$ cat config.mk
export PLATFORM = ihp-sg13g2
export DESIGN_NAME = prng_range_sampler
export DESIGN_NICKNAME = d
export VERILOG_FILES = /design/src/rtl/prng_range_sampler.sv
export SDC_FILE = /design/constraint.sdc
export NUM_CORES = 1
export LEC_CHECK = 0
export BUFFER_PORTS_ARGS = -buffer_cell sg13g2_buf_2
export CORE_MARGIN = 24
export CORE_UTILIZATION = 35
export CTS_BUF_LIST = sg13g2_buf_8
export CTS_CLUSTER_DIAMETER = 40
export DETAILED_ROUTE_END_ITERATION = 8
export GPL_ROUTABILITY_DRIVEN = 0
export REMOVE_ABC_BUFFERS = 1
export SETUP_SLACK_MARGIN = 0.2
export SLEW_MARGIN = 0
export SYNTH_ARGS = -nofsm -noshare
export SYNTH_HDL_FRONTEND = slang
export SYNTH_SLANG_ARGS = --single-unit
$ cat constraint.sdc
create_clock -name clk_i -period 1.3 [get_ports clk_i]
set_input_delay 0.195 -clock clk_i [delete_from_list [all_inputs] [get_ports clk_i]]
set_output_delay 0.195 -clock clk_i [all_outputs]
set_load 0.05 [all_outputs]
$ cat src/rtl/prng_range_sampler.sv
// prng_range_sampler: reduces a free-running PRNG word to a uniform value in [0, limit) by mask-and-reject,
// buffered in a FIFO behind a valid/ready stream. Define PRNG_SAMPLER_STATS_EN for reject/drop counters.
module prng_range_sampler #(
  parameter int WIDTH = 16,
  parameter int DEPTH = 4,
  parameter int CNT_W = 16
) (
  input  logic             clk_i,
  input  logic             rst_ni,
  input  logic [WIDTH-1:0] rnd_i,
  input  logic             en_i,
  input  logic             cfg_we_i,
  input  logic [WIDTH-1:0] limit_i,
  output logic             out_valid_o,
  input  logic             out_ready_i,
  output logic [WIDTH-1:0] out_data_o,
  output logic [CNT_W-1:0] reject_cnt_o,
  output logic [CNT_W-1:0] drop_cnt_o
);
  localparam int AW = $clog2(DEPTH);
  localparam logic [AW:0] FULL = (AW+1)'(DEPTH);
  typedef enum logic [1:0] {IDLE, RUN, FLUSH} state_e;
  state_e state_q, state_d;
  logic [WIDTH-1:0] limit_q, mask_q, mask_d, cand_q, cand_d, head_q, head_d;
  logic acc_q, acc_d, stage_v_q, stage_v_d;
  logic [WIDTH-1:0] mem_q [DEPTH];
  logic [AW-1:0] rd_q, wr_q, rd_d;
  logic [AW:0] cnt_q, cnt_d, left;
  logic flush, pop, take, push;
  // Smear limit-1 rightwards: yields the smallest 2^k-1 covering it (limit 0 wraps to all-ones).
  always_comb begin
    mask_d = limit_q - 1'b1;
    for (int i = 0; i < WIDTH; i++) mask_d = mask_d | (mask_d >> 1);
  end
  always_comb begin
    state_d   = cfg_we_i ? FLUSH : en_i ? RUN : IDLE;
    cand_d    = rnd_i & mask_q;
    acc_d     = (limit_q == '0) || (cand_d < limit_q);
    stage_v_d = (state_q == RUN) && !cfg_we_i;
    flush     = cfg_we_i || (state_q == FLUSH);
    pop       = out_valid_o && out_ready_i;
    left      = cnt_q - (AW+1)'(pop);
    take      = stage_v_q && acc_q && !flush;
    push      = take && (left < FULL);
    rd_d      = rd_q + AW'(pop);
    cnt_d     = flush ? '0 : left + (AW+1)'(push);
    head_d    = (cnt_d != '0) ? ((left == '0) ? cand_q : mem_q[rd_d]) : head_q;
  end
  always_ff @(posedge clk_i or negedge rst_ni) begin
    if (!rst_ni) begin
      state_q   <= IDLE;
      limit_q   <= '0;
      mask_q    <= '1;
      cand_q    <= '0;
      acc_q     <= 1'b0;
      stage_v_q <= 1'b0;
      rd_q      <= '0;
      wr_q      <= '0;
      cnt_q     <= '0;
      head_q    <= '0;
    end else begin
      state_q   <= state_d;
      limit_q   <= cfg_we_i ? limit_i : limit_q;
      mask_q    <= mask_d;
      cand_q    <= cand_d;
      acc_q     <= acc_d;
      stage_v_q <= stage_v_d;
      rd_q      <= flush ? '0 : rd_d;
      wr_q      <= flush ? '0 : wr_q + AW'(push);
      cnt_q     <= cnt_d;
      head_q    <= head_d;
    end
  end
  always_ff @(posedge clk_i) begin
    if (push) mem_q[wr_q] <= cand_q;
  end
  assign out_valid_o = cnt_q != '0;
  assign out_data_o  = head_q;
`ifdef PRNG_SAMPLER_STATS_EN
  logic [CNT_W-1:0] rej_q, drop_q;
  logic reject, drop;
  assign reject = stage_v_q && !acc_q && !flush;
  assign drop   = take && (left == FULL);
  always_ff @(posedge clk_i or negedge rst_ni) begin
    if (!rst_ni) begin
      rej_q  <= '0;
      drop_q <= '0;
    end else begin
      rej_q  <= rej_q + CNT_W'(reject && !(&rej_q));
      drop_q <= drop_q + CNT_W'(drop && !(&drop_q));
    end
  end
  assign reject_cnt_o = rej_q;
  assign drop_cnt_o   = drop_q;
`else
  assign reject_cnt_o = '0;
  assign drop_cnt_o   = '0;
`endif
endmodule

# == Word-level counts from Yosys, hierarchy flattened ==
# Memory sizes are Yosys's and may differ from the RTL's.
# Index checks and enable logic that the tools add are counted.
# word_totals
reg_bits,75
latchBits,0
mem_bits_rw,64
mem_bits_ro,0
in_bits,37
output_inout_bits,49
word_cells,58
mem_count,1
# classes
add_sub_neg,5
mul,0
div,0
magnitude_cmp,2
eq_ne,2
shifts,0
n_mux,8
n_bitwise,17
n_reduce_logical,13
# mem_list
memory,words,word_bits,rd,rd_clocked_by_memory_dff,wr,line_no,rtl
mem_q,4,16,1,0,1,26,logic [WIDTH-1:0] mem_q [DEPTH];
# op_table
operator,n
bitwise OR 16 x 15 -> 16 bit,16
bitwise AND 16 bit,1
logical NOT 16 bit,1
< comparator 16 bit,1
two-way mux 16 bit,1
subtractor 16 x 1 -> 16 bit (second input constant),1
two-way mux 2 bit,3
nonzero test 3 bit,2
logical AND 1 bit,5
adder 2 x 1 -> 2 bit,2
adder 3 x 1 -> 3 bit,1
logical NOT 3 bit,1
< comparator 3 bit (second input constant),1
two-way mux 1 bit,3
two-way mux 3 bit,1
subtractor 3 x 1 -> 3 bit,1
== test 2 x 1 -> 1 bit (second input constant),1
== test 2 bit (second input constant),1
logical NOT 1 bit,2
logical OR 1 bit,2

# == Depth between registers and ports, before layout ==
# Gate-level depths: netlist of run 1.
# logic_depth
depth_word,17
depth_mapped,9
mapped_depth_nobuf,7

# == Worst setup path after synthesis of run 1 ==
# Ideal clock, no wire load.
# synth_path
path_type,register to register
start,register cnt_q[1]
end,register head_q[10] (netlist: out_data_o[10])
setup_time_ps,128
t_arrival_ps,1395
t_required_ps,1172
slack_ps,-224
stages_incl_launch_ff,10
path_buffers,3
synth_period_minus_slack_ps,1524
cell_sequence,dfrbpq_1 or3_1 buf_1 nand2_1 xor2_1 buf_4 buf_4 mux4_1 nand2_1 a22oi_1
# synth_via
elab_chain_len,8
elab_cells_between_ends,12
classes_between,add/sub (3); order compare (1); mux (2); reduce/logical (5); memory (1)
# synth_lines
element,line_no,rtl
from (decl),28,"logic [AW:0] cnt_q, cnt_d, left;"
from (signal assigned),70,cnt_q <= cnt_d;
nonzero test 3 bit *,77,assign out_valid_o = cnt_q != '0;
named net out_valid_o,14,"output logic out_valid_o,"
logical AND 1 bit *,41,pop = out_valid_o && out_ready_i;
subtractor 3 x 1 -> 3 bit,42,left = cnt_q - (AW+1)'(pop);
< comparator 3 bit,44,push = take && (left < FULL);
logical AND 1 bit,44,
adder 3 x 1 -> 3 bit,46,cnt_d = flush ? '0 : left + (AW+1)'(push);
two-way mux 3 bit,46,
nonzero test 3 bit,47,head_d = (cnt_d != '0) ? ((left == '0) ? cand_q : mem_q[rd_d]) : head_q;
to (signal assigned),60,head_q <= '0;
to (signal assigned),71,head_q <= head_d;
to (decl),24,"logic [WIDTH-1:0] limit_q, mask_q, mask_d, cand_q, cand_d, head_q, head_d;"
# Mark *: on every way through the listed nets, which the timed path passes. The rest lies on a longest branch.
# A chain may end at the register's enable or synchronous reset.

# == Worst setup path in the final report of run 1 ==
# layout_path
start,register cnt_q[0]
end,register cnt_q[1]
# layout_via
elab_chain_len,7
# layout_lines
element,line_no
nonzero test 3 bit,77
logical AND 1 bit,41
subtractor 3 x 1 -> 3 bit *,42
< comparator 3 bit,44
logical AND 1 bit,44
adder 3 x 1 -> 3 bit *,46
two-way mux 3 bit *,46
named net cnt_d[1],28
# Marks and branches as above.

==> results.sh, run 1 <==
export IMPL_postSynthAreaPerCell_um2=21.0
export IMPL_drc=0
export IMPL_violations="fanout limit, setup timing"
export IMPL_wl_mm=21.4
export IMPL_vias_per_cell=5.35
export IMPL_synth_main_ff_cell="dfrbpq_1"
export IMPL_setup_tns_ns=-0.198
export IMPL_fin_crit_sh_pct=105
export IMPL_grt_pass1_vias=4712
export IMPL_syn2layout_area_growth_pct=28.9
export IMPL_io_buffers=53
export IMPL_clk_latency_ns=0.30
export IMPL_synth_simple_gate_area_share_pct=10.3
export IMPL_synth_comb_area_leader="multiplexers"
export IMPL_max_freq_ghz=0.734
export IMPL_synthTopCellsByArea="dfrbpq_1, mux2_1, mux4_1"
export IMPL_irDropWorstVdd_mv=14.0
export IMPL_setup_ws_ns=-0.0620
export IMPL_slew_headroom_pct=89.6
export IMPL_antenna_found_initial=0
export IMPL_start_util_pct=36.2
export IMPL_dp_cells=728
export IMPL_worstPathRequired_ns=1.48
export IMPL_synth_area_mux_share_pct=15.6
export IMPL_synth_top_cell_by_area="dfrbpq_1"
export IMPL_r2r_end="cnt_q[1]"
export IMPL_tap_cells=0
export IMPL_ys_types=36
export IMPL_mostFrequentLayoutCells="dfrbpq_1, buf_1, mux2_1, buf_8, buf_2"
export IMPL_post_dp_hpwl_mm=15.9
export IMPL_drive_gt1_share_pct=22.3
export IMPL_layout_commonest_cell="dfrbpq_1"
export IMPL_dr_wl_metal3_mm=10.1
export IMPL_tightest_slew_ns=0.260
export IMPL_die_area_um2=53600
export IMPL_cp_max_fo=5
export IMPL_cts_buffers=49
export IMPL_cts_tree="built"
export IMPL_synth_compound_area_share_pct=6.99
export IMPL_grt_pass1_wl_mm=32.7
export IMPL_metal2_length_mm=11.2
export IMPL_hold_viol_final=0
export IMPL_path_clk_slew_ns=0.03
export IMPL_startpoint_type="flip-flop"
export IMPL_synth_seq_cells=139
export IMPL_period_needed_ns=1.36
export IMPL_final_nets=847
export IMPL_die_h_um=232
export IMPL_die_x_um=232
export IMPL_power_density_nw_per_um2=769
export IMPL_syn_area_um2=11800
export IMPL_syn_inst=563
export IMPL_endpoint_kind="flip-flop"
export IMPL_final_setup_viol_count=23
export IMPL_rr_startpoint="cnt_q[0]"
export IMPL_reg2reg_slack_ns=-0.06
export IMPL_skew_ns=0.00888
export IMPL_drt_initial_drc_count=124
export IMPL_drv_fanout=1
export IMPL_yosys_area_top_type_share_pct=57.7
export IMPL_wl_metal4_um=117
export IMPL_worstPathArrival_ns=1.54
export IMPL_wl_per_cell_um=26.1
export IMPL_rsz0062_at_grt="yes"
export IMPL_leakagePower_uw=1.19
export IMPL_core_um2=32600
export IMPL_num_antenna_cells=0
export IMPL_ys_seq_area_share_pct=57.7
export IMPL_grt_ovfl_total=0
export IMPL_max_cap_viol_count=0
export IMPL_vias=4385
export IMPL_worstSetupStartpoint="cnt_q[0]"
export IMPL_synth_xor_area_share_pct=1.85
export IMPL_cts_sinks=139
export IMPL_cts_max_level=5
export IMPL_crit_type="flip-flop to flip-flop"
export IMPL_r2r_cells=8
export IMPL_ioPinCount=86
export IMPL_track_usage_pct=5.27
export IMPL_clock_path_buffers=3
export IMPL_endpoint="cnt_q[1]"
export IMPL_finalMaxSlewViolations=0
export IMPL_cts_root_buf="buf_8"
export IMPL_dr_pass1_iters=4
export IMPL_grt_max_degree=17
export IMPL_status="finished with violations"
export IMPL_hold_class="input port to flip-flop"
export IMPL_ys_warn_count=1
export IMPL_fp_row_count=47
export IMPL_finalNonFillerCells=819
export IMPL_antenna_left=0
export IMPL_dp_slack_ns=-0.0386
[synthesized netlist by cell type, types with 2 or more instances]
cell type    n
nor4_1       6
and2_1       4
and4_1       2
o21ai_1     31
buf_2       11
nor4_2       4
inv_1       39
xor2_1       3
nor2_1      22
buf_1       45
nand3_1      3
mux2_1      68
or3_1        2
a22oi_1     22
nand2_1     39
nand4_1      5
or4_1        3
nor3_1       9
a21oi_1     23
or2_1        2
xnor2_1     12
and3_1       2
dfrbpq_1   139
buf_4        6
nand2b_1    15
nor2b_1     11
a21o_1       3
mux4_1      16
buf_8        6
a221oi_1     4
[cells by family after synthesis]
family          count (synthesis)
compound gates                 83
mux                            84
flops                         139
other cells                     2
simple gates                  132
buf+inv                       108
xor+xnor                       15
[routing by layer]
metal	up-vias	GRT usage, %	part of all wire (%)
Metal3	38	9.38	47
Metal5	-	0	0.014
Metal1	2464	-	-
Metal4	2	0	0.55
Metal2	1881	11.9	52
[stage by stage]
step | hold slack [ns] | area [µm²] | total power [µW] | utilization, %
after floorplan | 0.227 | 11800 | 7150 | -
after global placement | 0.244 | 13200 | 7530 | 40.6
after detailed placement | 0.245 | 13200 | 7540 | 40.6
after CTS | 0.0367 | 15000 | 11700 | 46.0
after global routing | 0.0339 | 15200 | 12100 | 46.7
final | 0.0592 | 15200 | 11700 | 46.7
[registers in the layout, indices dropped and copies added, names as in the netlist, 2 cells and up]
register    cells
wr_q            2
limit_q        16
state_q         2
mask_q         16
out_data_o     16
rd_q            2
cand_q         16
cnt_q           3
mem_q          64
[final cells by class]
type                       count  area, µm²
fill                        1842      17400
sequential                   139       6810
multi-input combinational    314       4230
timing repair buffer         170       2030
clock buffer                  49       1160
tie                           96        697
inverter                      40        220
clock inverter                11       59.9
[repair_timing]
item | in CTS | in global routing
setup buffers | 23 | 8
gates resized for setup | 46 | 23
setup endpoints to repair | 98 | 102
pin swaps | 37 | 17
endpoints found under the hold margin | 0 | 0
hold buffers | 0 | 0
cloned | 0 | 0
[worst min path at each step]
stage / from / end / slack [ns] / depth (start not counted)
floorplan: cfg_we_i / state_q[1] / 0.23 / 0
global placement: mask_q[8] / cand_q[8] / 0.24 / 1
global route: limit_i[3] / limit_q[3] / 0.03 / 3
finish: limit_i[0] / limit_q[0] / 0.06 / 3
CTS: limit_i[0] / limit_q[0] / 0.04 / 3
detailed placement: mask_q[6] / cand_q[6] / 0.25 / 1
[power by group]
part	switching, µW	internal [µW]
Combinational	698	451
Sequential	146	6230
Clock	1390	2780
[critical path, cell delays in order, from the launching register on]
cell and delay [ns]:
dfrbpq_2 0.18, nand2b_2 0.12, o21ai_1 0.17, and4_2 0.25
buf_1 0.11, buf_8 0.08, mux2_1 0.16, xor2_1 0.11
nor2_1 0.05
(Power assumes the default switching activity.)
==> inputs of run 2 (changes only) <==
Settings changed: BUFFER_PORTS_ARGS -buffer_cell sg13g2_buf_2 to unset, DONT_BUFFER_PORTS set to 1, PLACE_DENSITY_LB_ADDON set to 0.25.
==> run 2 against run 1 <==
  * The flow still finishes with violations (fanout limit, setup timing)
  * Highest routed layer unchanged
  * Global-route usage grew 0.13 points
  * Worst hold slack worse by 0.056 ns
  * Design area shrank 0.50%
  * Clock power is essentially flat
  * Via count shrank 0.91%
==> results.sh, run 2 (synthesis gave the netlist of run 1 again) <==
export IMPL_crit_type="flip-flop to flip-flop"
export IMPL_cts_sinks=139
export IMPL_post_route_util_pct=46.4
export IMPL_period_needed_ns=1.32
export IMPL_finalMaxSlewViolations=0
export IMPL_power_density_nw_per_um2=764
export IMPL_leakagePower_uw=1.20
export IMPL_pwr_share_clk_pct=35.9
export IMPL_cp_max_fo=8
export IMPL_cts_buffers=49
export IMPL_setup_ws_ns=-0.0192
export IMPL_clock_path_buffers=3
export IMPL_multiInputGateArea_um2=4270
export IMPL_fillers=1837
export IMPL_max_cap_viol_count=0
export IMPL_slew_headroom_pct=89.6
export IMPL_vias_per_cell=5.53
export IMPL_syn2layout_area_growth_pct=28.3
export IMPL_mostFrequentLayoutCells="dfrbpq_1, mux2_1, buf_8"
export IMPL_startpoint_type="flip-flop"
export IMPL_power_internal_uw=9400
export IMPL_dr_pass1_iters=4
export IMPL_grt_pass1_wl_mm=33.1
export IMPL_grt_pass1_vias=4610
export IMPL_start_util_pct=36.2
export IMPL_topRoutingLayerUsed="Metal5"
export IMPL_die_area_um2=53600
export IMPL_drc=0
export IMPL_grt_max_degree=76
export IMPL_violations="fanout limit, setup timing"
export IMPL_num_antenna_cells=0
export IMPL_swShare_pct=18.6
export IMPL_path_clk_slew_ns=0.02
export IMPL_layout_commonest_cell="dfrbpq_1"
export IMPL_drive_gt1_share_pct=18.6
export IMPL_skew_ns=0.0114
export IMPL_reg2reg_slack_ns=-0.02
export IMPL_metal2_length_mm=11.9
export IMPL_cts_root_buf="buf_8"
export IMPL_post_dp_hpwl_mm=15.4
export IMPL_antenna_found_initial=0
export IMPL_worstPathRequired_ns=1.48
export IMPL_endpoint_kind="flip-flop"
export IMPL_regMostFlops="mem_q"
export IMPL_max_freq_ghz=0.758
export IMPL_worstPathArrival_ns=1.50
export IMPL_cts_max_level=5
export IMPL_combPwrFrac_pct=6.7
export IMPL_final_nets=814
export IMPL_hold_class="input port to asynchronous set/reset pin"
export IMPL_clk_latency_ns=0.30
export IMPL_ioPinCount=86
export IMPL_tightest_slew_ns=0.261
export IMPL_fin_crit_sh_pct=101
export IMPL_rsz0062_at_grt="yes"
export IMPL_seqPwrFrac_pct=57.4
export IMPL_hold_viol_final=0
export IMPL_cts_tree="built"
export IMPL_track_usage_pct=5.40
export IMPL_die_h_um=232
export IMPL_grt_ovfl_total=0
export IMPL_vias=4345
export IMPL_dr_wl_metal3_mm=9.85
export IMPL_regArea_um2=6810
export IMPL_antenna_left=0
export IMPL_drt_initial_drc_count=150
export IMPL_core_um2=32600
export IMPL_fp_row_count=47
export IMPL_wl_metal4_um=193
export IMPL_placed_area_um2=12400
export IMPL_r2r_cells=7
export IMPL_power_switching_uw=2150
export IMPL_wl_per_cell_um=28.0
export IMPL_r2r_end="mem_q[3][14]"
export IMPL_io_buffers=0
export IMPL_final_setup_viol_count=25
export IMPL_irDropWorstVdd_mv=13.5
export IMPL_die_x_um=232
export IMPL_fin_area_um2=15100
export IMPL_wl_mm=22.0
export IMPL_tap_cells=0
export IMPL_rr_startpoint="cnt_q[0]"
export IMPL_largest_reg_flops=64
export IMPL_drv_fanout=1
export IMPL_status="finished with violations"
run 2: cell count changes in the layout (fill, tap and decap cells not counted), moves of 3 or more:
cell / delta
a21oi_2: +3
a21oi_1: -3
buf_1: -19
dlygate4sd3_1: +30
buf_2: -42
run 2: final cells by class:
type / instances / area share [%]
Multi-Input combinational cell: 314 / 28.2
Inverter: 40 / 1.46
Clock inverter: 11 / 0.396
Sequential cell: 139 / 45.0
Clock buffer: 49 / 7.64
Timing Repair Buffer: 137 / 12.6
Tie cell: 96 / 4.61
run 2: worst max path at each step:
stage,from,endpoint,depth (start not counted)
floorplan,cnt_q[1],out_data_o[0],6
global placement,cnt_q[0],mem_q[3][14],6
detailed placement,cnt_q[0],mem_q[3][12],6
CTS,cnt_q[0],mem_q[1][7],7
global route,cnt_q[0],mem_q[0][11],9
finish,cnt_q[0],mem_q[3][14],7
run 2: metal layers:
metal | up-vias | global-route usage (%)
Metal1 | 2392 | -
Metal3 | 50 | 9.02
Metal2 | 1901 | 13.0
Metal5 | - | 0
Metal4 | 2 | 0
run 2: power by group through the flow:
stage | registers [µW] | clock network, µW | logic (µW)
final | 6630 | 4140 | 778
after floorplan | 6620 | 0 | 534
after global routing | 6680 | 4400 | 850
after global placement | 6680 | 0 | 648
after CTS | 6650 | 4190 | 742
after detailed placement | 6690 | 0 | 657
run 2: per-stage QoR:
step / setup TNS, ns / hold WS, ns / power (µW) / worst slack [ns] / instances
finish: -0.216 / 0.00349 / 11600 / -0.0192 / 786
global route: -8.59 / 0.000431 / 11900 / -0.137 / 786
CTS: 0 / 0.00416 / 11600 / 0.000103 / 768
detailed placement: -2.65 / 0.249 / 7350 / -0.123 / 651
global placement: -1.12 / 0.244 / 7330 / -0.0720 / 651
floorplan: -29.32 / 0.227 / 7150 / -1.01 / 589
run 2: timing repair:
action                                 in CTS  in global routing
pin swaps                                  26                 24
setup endpoints to repair                 101                107
resized for setup                          67                 34
endpoints found under the hold margin      25                  3
setup buffers                              29                 11
hold buffers                               28                  2
run 2: worst max-delay path, stage by stage, from the launching register on:
cell,delay [ns]
dfrbpq_2,0.18
nand2b_1,0.10
o21ai_1,0.18
and4_2,0.26
nand3_1,0.11
buf_2,0.13
buf_8,0.10
mux2_1,0.13
==> inputs of run 3 (changes only) <==
Settings changed: ABC_AREA set to 1, CORE_UTILIZATION 35 to 50.
==> run 3 against run 2 <==
  * Area after synthesis increased by 1.2%
  * Via count rose by 34%
  * Register-to-register slack worse by 0.32 ns
  * Combinational power up 9.8%
  * Sequential power rose by 2%
  * The run still ends with fanout limit, setup timing unresolved
==> results.sh, run 3 <==
export IMPL_status="finished with violations"
export IMPL_violations="fanout limit, setup timing"
export IMPL_finalMaxSlewViolations=0
export IMPL_mostFrequentLayoutCells="o21ai_1, dfrbpq_1, inv_1"
export IMPL_syn_inst=778
export IMPL_cp_max_fo=3
export IMPL_drive_gt1_share_pct=19.1
export IMPL_post_dp_hpwl_mm=16.8
export IMPL_ioPinCount=86
export IMPL_synth_most_common_cell="nand2_1"
export IMPL_ys_warn_count=1
export IMPL_vias=5813
export IMPL_cts_buffers=49
export IMPL_grt_ovfl_total=0
export IMPL_regMostFlops="mem_q"
export IMPL_antenna_left=0
export IMPL_fin_crit_sh_pct=126
export IMPL_synthTopCellsByCount="nand2_1, o21ai_1, dfrbpq_1"
export IMPL_hold_viol_final=0
export IMPL_synth_seq_cells=139
export IMPL_skew_ns=0.00877
export IMPL_synth_main_ff_cell="dfrbpq_1"
export IMPL_ys_seq_area_share_pct=57.0
export IMPL_metal2_length_mm=13.7
export IMPL_syn2layout_area_growth_pct=38.6
export IMPL_cts_tree="built"
export IMPL_worstPathArrival_ns=1.83
export IMPL_wl_mm=25.0
export IMPL_dp_cells=926
export IMPL_worstPathRequired_ns=1.49
export IMPL_topRoutingLayerUsed="Metal5"
export IMPL_power_density_nw_per_um2=710
export IMPL_grt_max_degree=76
export IMPL_slew_headroom_pct=90.0
export IMPL_dr_wl_metal3_mm=10.4
export IMPL_die_h_um=203
export IMPL_startpoint_type="flip-flop"
export IMPL_max_freq_ghz=0.608
export IMPL_endpoint_kind="flip-flop"
export IMPL_fillers=980
export IMPL_core_um2=23300
export IMPL_wl_metal4_um=921
export IMPL_setup_ws_ns=-0.343
export IMPL_clk_latency_ns=0.30
export IMPL_period_needed_ns=1.64
export IMPL_largest_reg_flops=64
export IMPL_final_nets=1099
export IMPL_tightest_slew_ns=0.251
export IMPL_yosys_area_top_type_share_pct=57.0
export IMPL_ys_types=31
export IMPL_antenna_found_initial=0
export IMPL_cts_sinks=139
export IMPL_synthTopCellsByArea="dfrbpq_1, o21ai_1, nand2_1"
export IMPL_cts_max_level=5
export IMPL_reg2reg_slack_ns=-0.34
export IMPL_tap_cells=0
export IMPL_leakagePower_uw=0.575
export IMPL_fp_row_count=40
export IMPL_drv_fanout=1
export IMPL_cts_root_buf="buf_8"
export IMPL_crit_type="flip-flop to flip-flop"
export IMPL_finalNonFillerCells=1071
export IMPL_track_usage_pct=7.94
export IMPL_drt_initial_drc_count=360
export IMPL_layout_commonest_cell="o21ai_1"
export IMPL_wl_per_cell_um=23.3
export IMPL_path_clk_slew_ns=0.03
export IMPL_clock_path_buffers=3
export IMPL_io_buffers=0
export IMPL_regArea_um2=6820
export IMPL_setup_tns_ns=-19.60
export IMPL_vias_per_cell=5.43
export IMPL_final_setup_viol_count=100
export IMPL_die_x_um=203
export IMPL_rsz0062_at_grt="yes"
export IMPL_max_cap_viol_count=0
export IMPL_drc=0
export IMPL_die_area_um2=41000
export IMPL_postSynthAreaPerCell_um2=15.3
export IMPL_dr_pass1_iters=5
export IMPL_irDropWorstVdd_mv=44.1
export IMPL_r2r_cells=15
export IMPL_grt_pass1_wl_mm=38.5
export IMPL_synth_top_cell_by_area="dfrbpq_1"
export IMPL_multiInputGateArea_um2=4250
export IMPL_start_util_pct=51.3
export IMPL_grt_pass1_vias=5907
export IMPL_dp_slack_ns=-0.293
export IMPL_hold_class="input port to asynchronous set/reset pin"
export IMPL_syn_area_um2=11900
export IMPL_num_antenna_cells=0
run 3: final timing paths:
path                               end       start
max                           cnt_q[2]    cnt_q[0]
min                         mask_q[12]      rst_ni
max reg2reg                   cnt_q[2]    cnt_q[0]
min reg2reg                  stage_v_q  state_q[1]
max in group asynchronous  limit_q[14]      rst_ni
min in group clk_i          limit_q[2]    cfg_we_i
run 3: logic make-up after synthesis:
logic type,count (synthesis),synth area share (%)
xor+xnor,9,1.09
flops,139,57.0
mux,2,0.319
simple gates,242,15.9
compound gates,204,16.1
other cells,2,0.122
buf+inv,180,9.50
run 3: power breakdown:
| part | internal (µW) | switching, µW |
|---|---|---|
| combinational | 355 | 498 |
| sequential | 6230 | 504 |
| clock | 2780 | 1380 |
run 3: layout make-up:
cell class	instances	share of cell area (%)
Sequential cell	139	41.2
Multi-Input combinational cell	457	25.7
Timing Repair Buffer	207	17.8
Clock buffer	49	6.98
Tie cell	96	4.21
Inverter	112	3.83
Clock inverter	11	0.362
run 3: repair_timing:
item / CTS / global route
hold buffers: 28 / 8
setup buffers: 31 / 16
resized for setup: 113 / 52
pin swaps: 12 / 16
setup endpoints to repair: 104 / 105
endpoints found under the hold margin: 22 / 8
run 3: through the flow:
stage	hold slack, ns	power [µW]	area (µm²)	util (%)
final	0.000457	11800	16500	71.0
after floorplan	0.227	7250	12100	-
after global placement	0.239	7440	13300	57.2
after detailed placement	0.241	7480	13300	57.2
after CTS	0.000177	11700	15900	68.3
after global routing	0.000497	12200	16500	71.0
run 3: per-layer routing:
layer   vias up  global-route usage, %
Metal3      148                   12.0
Metal2     2596                   20.5
Metal5        -                      0
Metal1     3067                      -
Metal4        2                  0.160
run 3: critical path: stages (launching register included):
cell and delay (ns):
dfrbpq_1 0.19, nand2b_1 0.11, nand2_2 0.06, buf_1 0.07, buf_1 0.06, o21ai_1 0.19
nand2_2 0.11, or2_1 0.15, a21oi_2 0.09, buf_1 0.09, buf_1 0.06, buf_1 0.06
buf_1 0.07, buf_1 0.07, buf_2 0.07, buf_2 0.07
